File: config.mk
export PLATFORM = ihp-sg13g2
export DESIGN_NAME = uart_rx_packer_flat
export DESIGN_NICKNAME = d
export VERILOG_FILES = /design/src/rtl/uart_pkg.sv /design/src/rtl/uart_rx_packer_if.sv /design/src/rtl/uart_word_fifo.sv /design/src/rtl/uart_rx_packer.sv /design/src/flat_wrapper.sv
export SDC_FILE = /design/constraint.sdc
export NUM_CORES = 1
export LEC_CHECK = 0
export BUFFER_PORTS_ARGS = -buffer_cell sg13g2_buf_2
export CORE_UTILIZATION = 40
export CTS_BUF_LIST = sg13g2_buf_2 sg13g2_buf_4 sg13g2_buf_8
export DETAILED_ROUTE_END_ITERATION = 12
export PLACE_DENSITY = 0.68
export SYNTH_ARGS = -nofsm -noshare
export SYNTH_HDL_FRONTEND = slang
export SYNTH_HIERARCHICAL = 1
export SYNTH_SLANG_ARGS = --single-unit
File: constraint.sdc
create_clock -name clk -period 2.31 [get_ports clk]
set_input_delay 0.1155 -clock clk [delete_from_list [all_inputs] [get_ports clk]]
set_output_delay 0.1155 -clock clk [all_outputs]
set_load 0.05 [all_outputs]
File: src/rtl/uart_pkg.sv
// uart_pkg
// Shared constants for the UART receive path (uart_ctrl, uart_rx_packer,
// uart_bridge). A word is BYTES_PER_WORD bytes of BYTE_W bits each.
package uart_pkg;

    localparam int BYTE_W         = 8;
    localparam int WORD_W         = 32;
    localparam int BYTES_PER_WORD = 4;
    localparam int LANE_W         = $clog2(BYTES_PER_WORD);

endpackage

File: src/rtl/uart_rx_packer_if.sv
// uart_rx_packer_if
// Word stream from the packer toward uart_bridge.
//   word_out   : FIFO head word (driven by master)
//   word_valid : word_out holds a valid word (driven by master)
//   word_ready : consumer accepts word_out (driven by slave)
interface uart_rx_packer_if
    import uart_pkg::*;
#(
    parameter int WORD_LEN = WORD_W
);

    logic [WORD_LEN-1:0] word_out;
    logic                word_valid;
    logic                word_ready;

    modport master (output word_out, output word_valid, input word_ready);
    modport slave  (input word_out, input word_valid, output word_ready);

endinterface

File: src/rtl/uart_word_fifo.sv
// uart_word_fifo
// First-word-fall-through FIFO, DEPTH entries of WIDTH bits.
//   clk, rst_n : clock, synchronous active-low reset (pointers and level)
//   push       : write push_data when not full, or when full with a pop
//   push_data  : word to store
//   pop        : remove head word; ignored when empty
//   rd_data    : head word, zero while empty
//   level      : number of stored words
//   full/empty : status flags
module uart_word_fifo #(
    parameter int DEPTH = 4,
    parameter int WIDTH = 32
) (
    input  logic                     clk,
    input  logic                     rst_n,
    input  logic                     push,
    input  logic [WIDTH-1:0]         push_data,
    input  logic                     pop,
    output logic [WIDTH-1:0]         rd_data,
    output logic [$clog2(DEPTH):0]   level,
    output logic                     full,
    output logic                     empty
);

    localparam int AW = $clog2(DEPTH);

    logic [WIDTH-1:0] mem [DEPTH];
    logic [AW-1:0]    wr_ptr;
    logic [AW-1:0]    rd_ptr;
    logic [AW:0]      cnt;
    logic             do_push;
    logic             do_pop;

    assign empty = (cnt == '0);
    assign full  = (cnt == (AW+1)'(DEPTH));

    // A pop on an empty FIFO does nothing, so a push into an empty FIFO
    // with word_ready high is stored rather than passed through.
    assign do_pop  = pop & ~empty;
    assign do_push = push & (~full | do_pop);

    assign level   = cnt;
    assign rd_data = empty ? '0 : mem[rd_ptr];

    // Pointers wrap naturally because DEPTH is a power of two.
    always_ff @(posedge clk) begin
        if (!rst_n) begin
            wr_ptr <= '0;
            rd_ptr <= '0;
            cnt    <= '0;
        end else begin
            if (do_push) wr_ptr <= wr_ptr + AW'(1);
            if (do_pop)  rd_ptr <= rd_ptr + AW'(1);
            case ({do_push, do_pop})
                2'b10:   cnt <= cnt + (AW+1)'(1);
                2'b01:   cnt <= cnt - (AW+1)'(1);
                default: cnt <= cnt;
            endcase
        end
    end

    always_ff @(posedge clk) begin
        if (do_push) mem[wr_ptr] <= push_data;
    end

endmodule

File: src/rtl/uart_rx_packer.sv
// uart_rx_packer
// Packs received UART bytes little-endian into 32-bit words and queues
// them in a word FIFO toward uart_bridge.
//   clk, rst_n    : clock, synchronous active-low reset
//   uart_en       : block enable; when low, bytes and flush are ignored
//   rx_byte       : received byte, qualified by rx_byte_valid
//   rx_byte_valid : one-cycle byte strobe
//   flush         : one-cycle strobe, pushes a partial word zero-padded
//   wbus          : word stream (word_out / word_valid / word_ready)
//   fifo_level    : words stored in the FIFO
//   lane          : bytes held in the partial word
//   overflow      : sticky, a completed word was dropped
//   clr_ovf       : clears overflow
module uart_rx_packer
    import uart_pkg::*;
#(
    parameter int FIFO_DEPTH = 4,
    parameter int WORD_LEN   = WORD_W
) (
    input  logic                          clk,
    input  logic                          rst_n,
    input  logic                          uart_en,
    input  logic [BYTE_W-1:0]             rx_byte,
    input  logic                          rx_byte_valid,
    input  logic                          flush,
    uart_rx_packer_if.master              wbus,
    output logic [$clog2(FIFO_DEPTH):0]   fifo_level,
    output logic [LANE_W-1:0]             lane,
    output logic                          overflow,
    input  logic                          clr_ovf
);

    logic [WORD_LEN-1:0] asm_reg;
    logic [WORD_LEN-1:0] asm_next;
    logic                byte_acc;
    logic                flush_acc;
    logic                word_done;
    logic                push_req;
    logic                pop_req;
    logic                fifo_full;
    logic                fifo_empty;
    logic                drop;

    assign byte_acc  = uart_en & rx_byte_valid;
    assign flush_acc = uart_en & flush;

    // Assembly register with the current byte merged into its lane; this
    // is what gets pushed, so a byte arriving with flush is included.
    always_comb begin
        asm_next = asm_reg;
        if (byte_acc) begin
            for (int k = 0; k < BYTES_PER_WORD; k++) begin
                if (lane == LANE_W'(k)) asm_next[BYTE_W*k +: BYTE_W] = rx_byte;
            end
        end
    end

    assign word_done = byte_acc & (lane == LANE_W'(BYTES_PER_WORD - 1));
    // Flush pushes only if at least one byte is held after this cycle's byte;
    // a completing byte already pushes, so it never causes a second push.
    assign push_req  = word_done | (flush_acc & ((lane != '0) | byte_acc));

    assign pop_req = wbus.word_valid & wbus.word_ready;
    assign drop    = push_req & fifo_full & ~pop_req;

    always_ff @(posedge clk) begin
        if (!rst_n) begin
            lane     <= '0;
            asm_reg  <= '0;
            overflow <= 1'b0;
        end else begin
            if (push_req) begin
                lane    <= '0;
                asm_reg <= '0;
            end else if (byte_acc) begin
                lane    <= lane + LANE_W'(1);
                asm_reg <= asm_next;
            end
            // A new drop wins over a simultaneous clear.
            if (drop)         overflow <= 1'b1;
            else if (clr_ovf) overflow <= 1'b0;
        end
    end

    uart_word_fifo #(
        .DEPTH (FIFO_DEPTH),
        .WIDTH (WORD_LEN)
    ) u_fifo (
        .clk       (clk),
        .rst_n     (rst_n),
        .push      (push_req),
        .push_data (asm_next),
        .pop       (pop_req),
        .rd_data   (wbus.word_out),
        .level     (fifo_level),
        .full      (fifo_full),
        .empty     (fifo_empty)
    );

    assign wbus.word_valid = ~fifo_empty;

endmodule

File: src/flat_wrapper.sv
// flat-port wrapper written by rule: the top's interface ports become plain ports
module uart_rx_packer_flat import uart_pkg::*;
#(
    parameter int FIFO_DEPTH = 4,
    parameter int WORD_LEN   = WORD_W
)
  (clk, rst_n, uart_en, rx_byte, rx_byte_valid, flush, fifo_level, lane, overflow, clr_ovf, wbus_word_out, wbus_word_valid, wbus_word_ready);
  uart_rx_packer_if #(.WORD_LEN(WORD_LEN)) wbus_i ();
  input  logic clk;
  input  logic rst_n;
  input  logic uart_en;
  input  logic [BYTE_W-1:0] rx_byte;
  input  logic rx_byte_valid;
  input  logic flush;
  output logic [$clog2(FIFO_DEPTH):0] fifo_level;
  output logic [LANE_W-1:0] lane;
  output logic overflow;
  input  logic clr_ovf;
  output wire logic [$bits(wbus_i.word_out)-1:0] wbus_word_out;
  output wire logic [$bits(wbus_i.word_valid)-1:0] wbus_word_valid;
  input wire logic [$bits(wbus_i.word_ready)-1:0] wbus_word_ready;
  assign wbus_word_out = wbus_i.word_out;
  assign wbus_word_valid = wbus_i.word_valid;
  assign wbus_i.word_ready = wbus_word_ready;
  uart_rx_packer #(.FIFO_DEPTH(FIFO_DEPTH), .WORD_LEN(WORD_LEN)) u_core (.clk(clk), .rst_n(rst_n), .uart_en(uart_en), .rx_byte(rx_byte), .rx_byte_valid(rx_byte_valid), .flush(flush), .wbus(wbus_i), .fifo_level(fifo_level), .lane(lane), .overflow(overflow), .clr_ovf(clr_ovf));
endmodule
* Yosys cells after proc, flatten, opt, wreduce, memory -nomap -nowiden
Memory sizes are Yosys's and may differ from the RTL's. A register that Yosys moved wholly into a read port is not among the register bits.
Index checks and enable logic that the tools add are counted.
** Operators by class
- Add/sub/neg operators :: 5
- Multiply operators :: 0
- Divide/modulo/power cells :: 0
- Magnitude comparators :: 0
- Equal/unequal tests :: 6
- Shift operators :: 0
- Multiplexer cells :: 13
- Bitwise gates (word level) :: 16
- Reductions and logical operators :: 6
** Operators by type and width (count)
- 2-to-1 mux 32 bit :: 2
- 2-to-1 mux 8 bit :: 4
- bitwise AND 1 bit :: 9
- adder 2 x 1 -> 2 bit (second input constant) :: 3
- == test 2 bit (second input constant) :: 3
- one-hot mux 3 bit (2 select lines) :: 1
- nonzero test 2 bit :: 3
- == test 2 x 1 -> 1 bit (second input constant) :: 2
- 2-to-1 mux 1 bit :: 4
- 2-to-1 mux 2 bit :: 2
- NOT 1 bit :: 4
- adder 3 x 1 -> 3 bit (second input constant) :: 1
- == test 3 bit (second input constant) :: 1
- logical NOT 3 bit :: 1
- bitwise OR 1 bit :: 3
- subtractor 3 x 1 -> 3 bit (second input constant) :: 1
- logical NOT 2 bit :: 1
- OR reduction 2 bit :: 1
** Word-level totals
- Flip-flop bits (word level) :: 42
- Latch bits :: 0
- Memory bits (writable) :: 128
- Memory bits (read-only) :: 0
- Memories kept :: 1
** Memories
- u_core.u_fifo.mem :: depth 4, bits a word 32, rd ports 1, clocked after memory_dff 1, write ports 1, line uart_word_fifo.sv:27 : logic [WIDTH-1:0] mem [DEPTH];

* Longest topological paths before layout
Gate-level depths: netlist of run 1.
- Word-level depth :: 8
- Mapped depth :: 14
- Depth with buffers taken out :: 8

* Hierarchy
The synthesis of run 1 kept the hierarchy.
** Modules (own cells, without submodules)
- uart_word_fifo :: instances 1, cells an instance 409, area an instance 11537.7 um2, sequential area each 6711.5 um2
- uart_rx_packer :: instances 1, cells an instance 129, area an instance 2991.9 um2, sequential area each 1714.6 um2

* Worst setup path after synthesis of run 1
Ideal clock, no wire load.
- Kind :: flip-flop to flip-flop
- Start :: register u_core.u_fifo.cnt[2] (netlist: u_core/u_fifo/level[2])
- End :: memory u_core.u_fifo.mem[0][24]
- Setup time :: 0.122 ns
- Arrival :: 1.935 ns
- Required time :: 2.188 ns
- Path slack :: 0.253 ns
- Stages on the path, launching flop included :: 14
- Period minus slack after synthesis :: 2.057 ns
- Path through :: dfrbpq_1 > buf_16 > nor3_1 > buf_1 > buf_1 > inv_1 > nand2_1 > inv_1 > buf_4 > nor2b_2 > a21o_2 > nor3_2 > buf_8 > mux2_1
** On the way
- Word-level cells in the longest chain between the ends :: 8
- Elaborated cells on any way between the ends :: 10
- Those cells by class :: 1 x eq/ne; 2 x mux; 6 x bitwise; 1 x reduce/logical
** Ends and longest elaborated chain
- from (decl) :: line uart_word_fifo.sv:30 : logic [AW:0] cnt;
- from (signal assigned) :: line uart_word_fifo.sv:55 : 2'b10: cnt <= cnt + (AW+1)'(1);
- from (signal assigned) :: line uart_word_fifo.sv:56 : 2'b01: cnt <= cnt - (AW+1)'(1);
- from (signal assigned) :: line uart_word_fifo.sv:57 : default: cnt <= cnt;
- logical NOT 3 bit :: line uart_word_fifo.sv:34 : assign empty = (cnt == '0);
- via u_core.fifo_empty :: line uart_rx_packer.sv:41 : logic fifo_empty;
- NOT 1 bit :: line uart_rx_packer.sv:100 : assign wbus.word_valid = ~fifo_empty;
- via wbus_word_valid :: line flat_wrapper.sv:20 : output wire logic [$bits(wbus_i.word_valid)-1:0] wbus_word_valid;
- bitwise AND 1 bit :: line uart_rx_packer.sv:63 : assign pop_req = wbus.word_valid & wbus.word_ready;
- via u_core.pop_req :: line uart_rx_packer.sv:39 : logic pop_req;
- bitwise AND 1 bit :: line uart_word_fifo.sv:39 : assign do_pop = pop & ~empty;
- bitwise OR 1 bit :: line uart_word_fifo.sv:40 : assign do_push = push & (~full | do_pop);
- bitwise AND 1 bit :: line uart_word_fifo.sv:40
- 2-to-1 mux 1 bit :: line uart_word_fifo.sv:63 : if (do_push) mem[wr_ptr] <= push_data;
- 2-to-1 mux 1 bit (implied by the code) :: line uart_word_fifo.sv:63
- to (decl) :: line uart_word_fifo.sv:27
The timed path passes the listed nets, and every way through them passes these cells.

* Final worst setup path of run 1
- Start :: register u_core.lane[1]
- End :: memory u_core.u_fifo.mem[0][20]
** On the way
- Word-level cells in the longest chain between the ends :: 7
- Elaborated cells on any way between the ends :: 12
- Those cells by class :: 2 x eq/ne; 4 x mux; 5 x bitwise; 1 x reduce/logical
** Ends and longest elaborated chain
- from (decl) :: line uart_rx_packer.sv:28 : output logic [LANE_W-1:0] lane,
- from (signal assigned) :: line uart_rx_packer.sv:76 : lane <= lane + LANE_W'(1);
- nonzero test 2 bit :: line uart_rx_packer.sv:61 : assign push_req = word_done | (flush_acc & ((lane != '0) | byte_acc));
- bitwise OR 1 bit :: line uart_rx_packer.sv:61
- bitwise AND 1 bit :: line uart_rx_packer.sv:61
- bitwise OR 1 bit * :: line uart_rx_packer.sv:61
- via u_core.push_req :: line uart_rx_packer.sv:38 : logic push_req;
- bitwise AND 1 bit * :: line uart_word_fifo.sv:40
- 2-to-1 mux 1 bit * :: line uart_word_fifo.sv:63
- 2-to-1 mux 1 bit (implied by the code) * :: line uart_word_fifo.sv:63
The timed path passes the listed nets; every way through them passes the cells marked *.

==> results of run 1 <==
metal layers:
metal	vias up	routed length [um]	GRT usage (%)
Metal1	2490	-	-
Metal4	6	328	0
Metal3	40	10800	10.7
Metal2	1994	12800	15.5
Metal5	-	14	0
per-stage QoR:
| stage | instances | worst slack (ns) |
|---|---|---|
| 6_report | 833 | 0.460 |
| 5_1_grt | 833 | 0.309 |
| 4_1_cts | 833 | 0.446 |
| 3_5_place_dp | 770 | 0.464 |
| 3_3_place_gp | 770 | 0.521 |
| 2_1_floorplan | 708 | 0.253 |
worst max-delay path, stage by stage, from the launching register on:
cell and delay, ns:
dfrbpq_1 0.25, inv_1 0.08, o21ai_1 0.18, and2_1 0.21, inv_1 0.06, a21o_2 0.16
nor3_2 0.13, buf_2 0.19, buf_1 0.25, mux2_1 0.22
power by group through the flow:
stage,combinational (W),clock [W],sequential (W)
2_1_floorplan,0.000216,0,0.00422
3_3_place_gp,0.000259,0,0.00423
3_5_place_dp,0.000259,0,0.00423
4_1_cts,0.000264,0.00248,0.00419
5_1_grt,0.000292,0.00262,0.00420
6_report,0.000264,0.00246,0.00419
kinds of logic (layout without fill, tap and decap cells):
group | Yosys count | after routing | synth area share, %
simple gates | 106 | 106 | 6.88
other cells | 2 | 172 | 0.0999
buf+inv | 46 | 171 | 4.75
mux | 192 | 192 | 28.7
xor+xnor | 6 | 6 | 0.599
flops | 172 | 172 | 58.0
compound gates | 14 | 14 | 0.961
synth_stat cells (all sizes together):
master,instances,area share (%)
nor2,3,0.15
nand4,4,0.30
mux2,160,20
or2,1,0.062
buf,37,4.4
inv,9,0.34
nand3b,1,0.087
mux4,32,8.4
nand3,2,0.12
nand2b,3,0.19
dfrbpq,172,58
xnor2,5,0.50
tiehi,2,0.10
nor2b,37,2.3
and2,42,2.6
a22oi,1,0.075
a21o,1,0.10
nand2,6,0.32
nor3,7,0.69
o21ai,5,0.31
xor2,1,0.10
a21oi,7,0.47
final timing paths:
path	to	slack, ns
worst max-delay path	u_core/u_fifo/mem[0][20]	0.46
worst min-delay path	u_core/overflow	0.05
worst max register to register	u_core/u_fifo/mem[0][20]	0.46
worst min register to register	u_core/overflow	0.30
timing repair:
item                                   in CTS  in global routing
endpoints found under the hold margin       6                  0
setup buffers                               0                  0
hold buffers                                2                  0
layout make-up:
class	instances	area [sq um]
fillers	1979	18700
flip-flops and latches	172	8430
multi-input cells	318	5400
tie cells	172	1250
clock buffers	49	1160
repair buffers	101	856
clock inverters	12	65.3
inverters	9	49.0
==> impl_metrics.json, run 1 <==
{
  "cts_inserted_buffers": 49,
  "combPwrFrac_pct": 3.8,
  "power_w": 0.00692,
  "cts.sinks": 172,
  "grt_pass1_wl_mm": 36.7,
  "timing.rr.start": "u_core/lane[1]",
  "fin_nets": 838,
  "drc": 0,
  "chipHeight_um": 226,
  "outcome": "complete, but fails checks",
  "start_kind": "flip-flop",
  "skew_ns": 0.00722,
  "failed_checks": "fanout limit",
  "tritoncts": "built",
  "syn_inst": 538,
  "max-vdd-ir-drop_mv": 5.54,
  "period_minus_slack_ns": 1.85,
  "rsz0062_at_grt": "no",
  "hold_viol_final": 0,
  "tightest_slew_ns": 0.469,
  "area_growth_pct": 18.4,
  "initial_core_util_pct": 40.4,
  "hold_ws_ns": 0.0489,
  "cp.arrival_ns": 2.03,
  "routabilityCongestion": 0.471,
  "hpwl_mm": 17.2,
  "slew_violations": 0,
  "synth_area_sq_mm": 0.0145,
  "vias_per_cell": 5.44,
  "antenna_found_initial": 0,
  "critPathMaxFanout": 8,
  "grt_pass1_vias": 5090,
  "end_kind": "flip-flop",
  "p_leak_nw": 1270,
  "hold_path_class": "in -> reg",
  "whs_path_depth": 3,
  "cap_violations": 0,
  "clk_pin_slew_ns": 0.03,
  "fin_area_sq_mm": 0.0172,
  "max_freq_mhz": 540,
  "drv_fanout": 1,
  "core_sq_mm": 0.0359,
  "hp-start": "uart_en",
  "track_usage_pct": 6.44,
  "grt_max_degree": 17,
  "setup_viol": 0,
  "insertedDiodeCount": 0,
  "clock_latency_ns": 0.31,
  "chipWidth_um": 226,
  "clock_path_buffers": 3,
  "fin_crit_sh_pct": 80.1,
  "dr.pass1.iters": 4,
  "final_util_pct": 47.9,
  "drt_iter0_markers": 139,
  "htree_levels": 5,
  "ys_seq_area_share_pct": 58.0,
  "rr_worst_depth": 9,
  "max_slew_margin_pct": 81.3,
  "final_layout_size_suffix_gt1_share_pct": 17.3,
  "portBuffers": 53,
  "rows": 50,
  "largest_register_ffs": 128,
  "pwr-share-seq_pct": 60.6,
  "syn_avg_cell_area_sq_um": 27.0,
  "synth.distinct_cells": 31,
  "worst-setup-path-type": "reg -> reg",
  "ant_nets": 0,
  "grt-ovfl-total": 0,
  "routed-via-count": 4530,
  "ios": 54,
  "cts_root_buffer": "buf_8",
  "setup_tns_ns": 0,
  "final_cell_mix": "dfrbpq_1, tiehi, mux2_1",
  "yosys_warnings": 5,
  "p_switching_w": 0.00105,
  "power_density_mw_per_mm2": 402,
  "tapCellCount": 0,
  "critPathRequiredTime_ns": 2.49,
  "synth-seq-cells": 172,
  "cts_resized": 0,
  "clock_power_share_pct": 35.6,
  "startpoint": "u_core/lane[1]",
  "swShare_pct": 15.2,
  "postRouteWirelength_mm": 23.9,
  "internal_power_w": 0.00587,
  "wl_per_cell_um": 28.7,
  "dieArea_sq_mm": 0.0509,
  "place_area_sq_mm": 0.0159
}
(Power assumes the default switching activity.)
==> inputs of run 2 (changes only) <==
==> constraint.sdc (replaced) <==
create_clock -name clk -period 1.8 [get_ports clk]
set_input_delay 0.09 -clock clk [delete_from_list [all_inputs] [get_ports clk]]
set_output_delay 0.09 -clock clk [all_outputs]
set_load 0.05 [all_outputs]
==> run 2 against run 1 <==
  * Sequential power is 28% higher
  * Via count is 0.77% higher
  * Critical path depth is 4 lower
  * Largest power group unchanged
  * Final cell count is 1.4% higher
  * Highest routed layer unchanged
  * Combinational power is 31% higher
  * The run still ends with fanout limit unresolved
  * Design area is 1.6% higher
==> impl_metrics.json, run 2 (same netlist as run 1, synthesis figures left out) <==
{
  "outcome": "complete, but fails checks",
  "failed_checks": "fanout limit",
  "cts.sinks": 172,
  "initial_core_util_pct": 40.4,
  "setup_tns_ns": 0,
  "pre_cts_slack_ns": 0.143,
  "max_freq_mhz": 601,
  "fillCellCount": 1967,
  "cts_inserted_buffers": 49,
  "largest_register_ffs": 128,
  "clock_path_buffers": 3,
  "core_sq_mm": 0.0359,
  "hold_viol_final": 0,
  "routed-via-count": 4565,
  "critPathRequiredTime_ns": 1.71,
  "start_kind": "flip-flop",
  "insertedDiodeCount": 0,
  "dr.pass1.iters": 4,
  "clock_latency_ns": 0.31,
  "clk_pin_slew_ns": 0.03,
  "portBuffers": 53,
  "power_density_mw_per_mm2": 507,
  "track_usage_pct": 6.34,
  "drc": 0,
  "timing.rr.start": "u_core/lane[1]",
  "rrSetupSlack_ns": 0.24,
  "rows": 50,
  "tritoncts": "built",
  "grt_pass1_wl_mm": 36.4,
  "setup_viol": 0,
  "worstSetupEndpoint": "wbus_word_out[25]",
  "reg2reg_to": "u_core/u_fifo/mem[0][8]",
  "worst-setup-path-type": "reg -> out",
  "hpwl_mm": 17.2,
  "slew_violations": 0,
  "drt_iter0_markers": 147,
  "cts_root_buffer": "buf_8",
  "grt-ovfl-total": 0,
  "drv_fanout": 1,
  "dieArea_sq_mm": 0.0509,
  "area_growth_pct": 20.3,
  "final_cell_mix": "tiehi, dfrbpq_1, mux2_1",
  "chipWidth_um": 226,
  "tightest_slew_ns": 0.341,
  "p_leak_nw": 1270,
  "fin_ws_ns": 0.135,
  "rsz0062_at_grt": "no",
  "fin_crit_sh_pct": 92.5,
  "ios": 54,
  "htree_levels": 5,
  "max-vdd-ir-drop_mv": 5.15,
  "final_layout_size_suffix_gt1_share_pct": 20.4,
  "multi_input_area_sq_mm": 0.00540,
  "wl_per_cell_um": 27.9,
  "end_kind": "primary output",
  "period_minus_slack_ns": 1.66,
  "vias_per_cell": 5.40,
  "tapCellCount": 0,
  "routabilityCongestion": 0.451,
  "hold_path_class": "in -> reg",
  "max_slew_margin_pct": 86.4,
  "antenna_found_initial": 0,
  "fin_nets": 850,
  "chipHeight_um": 226,
  "grt_max_degree": 17,
  "critPathMaxFanout": 6,
  "postRouteWirelength_mm": 23.6,
  "final_common_cell": "tiehi",
  "cp.arrival_ns": 1.57,
  "seq_area_sq_mm": 0.00843,
  "rr_worst_depth": 9,
  "grt_pass1_vias": 5127,
  "skew_ns": 0.00803,
  "ant_nets": 0,
  "cap_violations": 0
}
## run 2: cell count changes in the layout (fill, tap and decap cells not counted), moves of 2 or more
cell	previous run	this run
buf_1	41	30
and2_2	0	2
buf_4	0	3
buf_2	58	69
buf_8	49	57
dfrbpq_2	0	3
dfrbpq_1	172	169
and2_1	42	40
## run 2: worst min path at each step
stage / start / to / slack, ns / cells after the start
detailed placement: rst_n / flip-flop / 0.29 / 2
CTS: uart_en / u_core/asm_reg[30] / 0.05 / 3
floorplan: rst_n / u_core/overflow / 0.19 / 2
global route: uart_en / u_core/lane[0] / 0.07 / 3
global placement: rst_n / u_core/u_fifo/rd_ptr[0] / 0.28 / 2
finish: uart_en / u_core/asm_reg[30] / 0.06 / 3
## run 2: timing repair
action	CTS	global route
setup buffers	0	0
hold endpoints to repair	5	0
hold buffers	3	0
gates resized for setup	0	3
endpoints found under the setup margin	0	10
## run 2: power by group
group / switching (W) / internal [W] / total [W]
Clock: 0.00112 / 0.00201 / 0.00313
Sequential: 0.0000387 / 0.00534 / 0.00538
Combinational: 0.000163 / 0.000182 / 0.000345
Total: 0.00132 / 0.00754 / 0.00886
## run 2: layer usage
layer	routed length, um	share of wire (%)	vias to the layer above	global-route usage, %
Metal1	-	-	2509	-
Metal3	10600	45	17	10.4
Metal2	12900	55	2036	15.5
Metal5	33	0.14	-	0
Metal4	70	0.30	3	0
## run 2: cell type report
| type | instances | share of cell area, % |
|---|---|---|
| sequential | 172 | 48.2 |
| multi-input combinational | 318 | 30.9 |
| clock inverter | 12 | 0.374 |
| clock buffer | 49 | 6.61 |
| inverter | 9 | 0.311 |
| timing repair buffer | 113 | 6.43 |
| tie | 172 | 7.14 |
## run 2: metrics by stage
stage	instance area (sq um)	hold WS (ns)	std cells	utilization (%)	power, W
detailed placement	16200	0.288	781	45.1	0.00577
CTS	17500	0.0464	845	48.7	0.00890
global route	17500	0.0709	845	48.7	0.00911
floorplan	15800	0.192	708	-	0.00570
finish	17500	0.0586	845	48.7	0.00886
global placement	16200	0.284	781	45.1	0.00576
## run 2: critical path, cell delays in order, from the launching register on
cell and delay [ns]:
dfrbpq_1 0.34, buf_4 0.22, buf_1 0.18, mux4_1 0.30, nor2b_1 0.09, buf_2 0.14
==> inputs of run 3 (changes only) <==
--- a/config.mk
+++ b/config.mk
@@ -6,6 +6,7 @@
 export NUM_CORES = 1
 export LEC_CHECK = 0
 export BUFFER_PORTS_ARGS = -buffer_cell sg13g2_buf_2
+export CORE_ASPECT_RATIO = 0.7
 export CORE_UTILIZATION = 40
 export CTS_BUF_LIST = sg13g2_buf_2 sg13g2_buf_4 sg13g2_buf_8
 export DETAILED_ROUTE_END_ITERATION = 12
==> run 3 against run 2 <==
  * Largest cell class unchanged
  * Die area grew 0.42%
  * Power is essentially flat
  * Via count shrank 1.9%
  * Critical endpoint is now u_core/u_fifo/mem[1][4]
  * Final cell count shrank 0.47%
  * Maximum frequency grew 1.2%
  * The run still ends with fanout limit unresolved
  * Highest routed layer is now Metal4
  * Design area shrank 0.81%
==> impl_metrics.json, run 3 (same netlist as run 1, synthesis figures left out) <==
{
  "critPathRequiredTime_ns": 1.98,
  "crit_chain": "a21oi_1 > o21ai_1 > and2_2 > nand2_1 > a21oi_1 > and2_1 > buf_2 > buf_2 > mux2_1",
  "start_kind": "flip-flop",
  "failed_checks": "fanout limit",
  "reg2reg_to": "u_core/u_fifo/mem[1][4]",
  "dr.pass1.iters": 5,
  "cts_inserted_buffers": 49,
  "initial_core_util_pct": 41.2,
  "hp-start": "uart_en",
  "fin_nets": 846,
  "antenna_found_initial": 0,
  "hold_viol_final": 0,
  "routabilityCongestion": 0.461,
  "chipHeight_um": 194,
  "period_minus_slack_ns": 1.65,
  "startpoint": "u_core/lane[0]",
  "tritoncts": "built",
  "clk_pin_slew_ns": 0.03,
  "track_usage_pct": 6.09,
  "portBuffers": 53,
  "critical-path-max-stage-delay_ns": 0.21,
  "drv_fanout": 1,
  "p_leak_nw": 1220,
  "max-vdd-ir-drop_mv": 13.0,
  "final_cell_mix": "tiehi, dfrbpq_1, mux2_1",
  "hpwl_mm": 16.9,
  "final_layout_size_suffix_gt1_share_pct": 19.7,
  "timing.rr.start": "u_core/lane[0]",
  "fin_ws_ns": 0.155,
  "ios": 54,
  "cap_violations": 0,
  "cts.sinks": 172,
  "hold_end": "u_core/overflow",
  "tapCellCount": 0,
  "cp_slowest_cell": "buf_2",
  "largest_register_ffs": 128,
  "core_sq_mm": 0.0353,
  "clock_latency_ns": 0.30,
  "rsz0062_at_grt": "no",
  "rrSetupSlack_ns": 0.15,
  "setup_viol": 0,
  "outcome": "complete, but fails checks",
  "htree_levels": 5,
  "max_freq_mhz": 608,
  "final_common_cell": "tiehi",
  "tightest_slew_ns": 0.444,
  "drt_iter0_markers": 128,
  "drc": 0,
  "grt_pass1_vias": 5039,
  "end_kind": "flip-flop",
  "critPathMaxFanout": 8,
  "dieArea_sq_mm": 0.0511,
  "fin_crit_sh_pct": 91.4,
  "clock_path_buffers": 3,
  "power_density_mw_per_mm2": 511,
  "rr_worst_depth": 9,
  "area_growth_pct": 19.4,
  "postRouteWirelength_mm": 23.0,
  "pre_cts_slack_ns": 0.115,
  "ant_nets": 0,
  "setup_tns_ns": 0,
  "worst-setup-path-type": "reg -> reg",
  "hold_path_class": "in -> reg",
  "routed-via-count": 4480,
  "rows": 41,
  "wl_per_cell_um": 27.3,
  "chipWidth_um": 263,
  "max_slew_margin_pct": 82.3,
  "skew_ns": 0.00563,
  "whs_path_depth": 3,
  "grt_max_degree": 17,
  "grt_pass1_wl_mm": 35.9,
  "vias_per_cell": 5.33,
  "grt-ovfl-total": 0,
  "insertedDiodeCount": 0,
  "cts_root_buffer": "buf_8",
  "slew_violations": 0,
  "cp.arrival_ns": 1.83
}
run 3: changes by cell type in the layout (fill, tap and decap cells not counted), sizes merged:
cell / change
buf: -3
dlygate4sd3: -1
run 3: timing repair:
item,in CTS,in global routing
hold buffers,2,0
setup buffers,0,1
setup endpoints to repair,0,47
gates resized for setup,0,3
endpoints found under the hold margin,2,0
run 3: critical path, delay by kind of cell (launching register included):
kind,cells,cell delay [ns]
muxes,1,0.20
buffers and inverters,2,0.37
AOI/OAI and AO/OA,3,0.38
DFF,1,0.19
and+or+nand+nor,3,0.41
run 3: worst max path at each step:
stage                          endpoint  slack (ns)  depth (start not counted)
2_1_floorplan  u_core/u_fifo/mem[0][24]        0.02                         13
3_3_place_gp    u_core/u_fifo/mem[0][4]        0.14                          8
3_5_place_dp   u_core/u_fifo/mem[0][12]        0.12                          8
4_1_cts                wbus_word_out[5]        0.03                          6
5_1_grt                wbus_word_out[5]       0.002                          6
6_report        u_core/u_fifo/mem[1][4]        0.15                          9
run 3: power by group:
group	internal (W)	switching (W)
sequential	0.00534	0.0000369
combinational	0.000179	0.000162
clock	0.00201	0.00112
total	0.00753	0.00132
run 3: metal layers:
layer	routed length (um)	track usage, %
Metal2	11500	13.2
Metal3	11400	11.3
Metal4	134	0
Metal5	0	0
run 3: cell type report:
cell class	instances	area (sq um)
Clock buffer	49	1160
Clock inverter	12	65.3
Fill cell	1964	17900
Inverter	9	54.4
Multi-Input combinational cell	318	5400
Sequential cell	172	8430
Tie cell	172	1250
Timing Repair Buffer	109	985
run 3: per-stage QoR:
step | cell area, sq um | hold WS [ns] | instances | utilization, % | total power [W]
after floorplan | 15800 | 0.192 | 708 | - | 0.00570
after global placement | 16100 | 0.296 | 777 | 45.5 | 0.00576
after detailed placement | 16100 | 0.305 | 777 | 45.5 | 0.00576
after CTS | 17300 | 0.0106 | 840 | 49.1 | 0.00889
after global routing | 17300 | 0.00579 | 841 | 49.2 | 0.00910
final | 17300 | 0.0242 | 841 | 49.2 | 0.00885
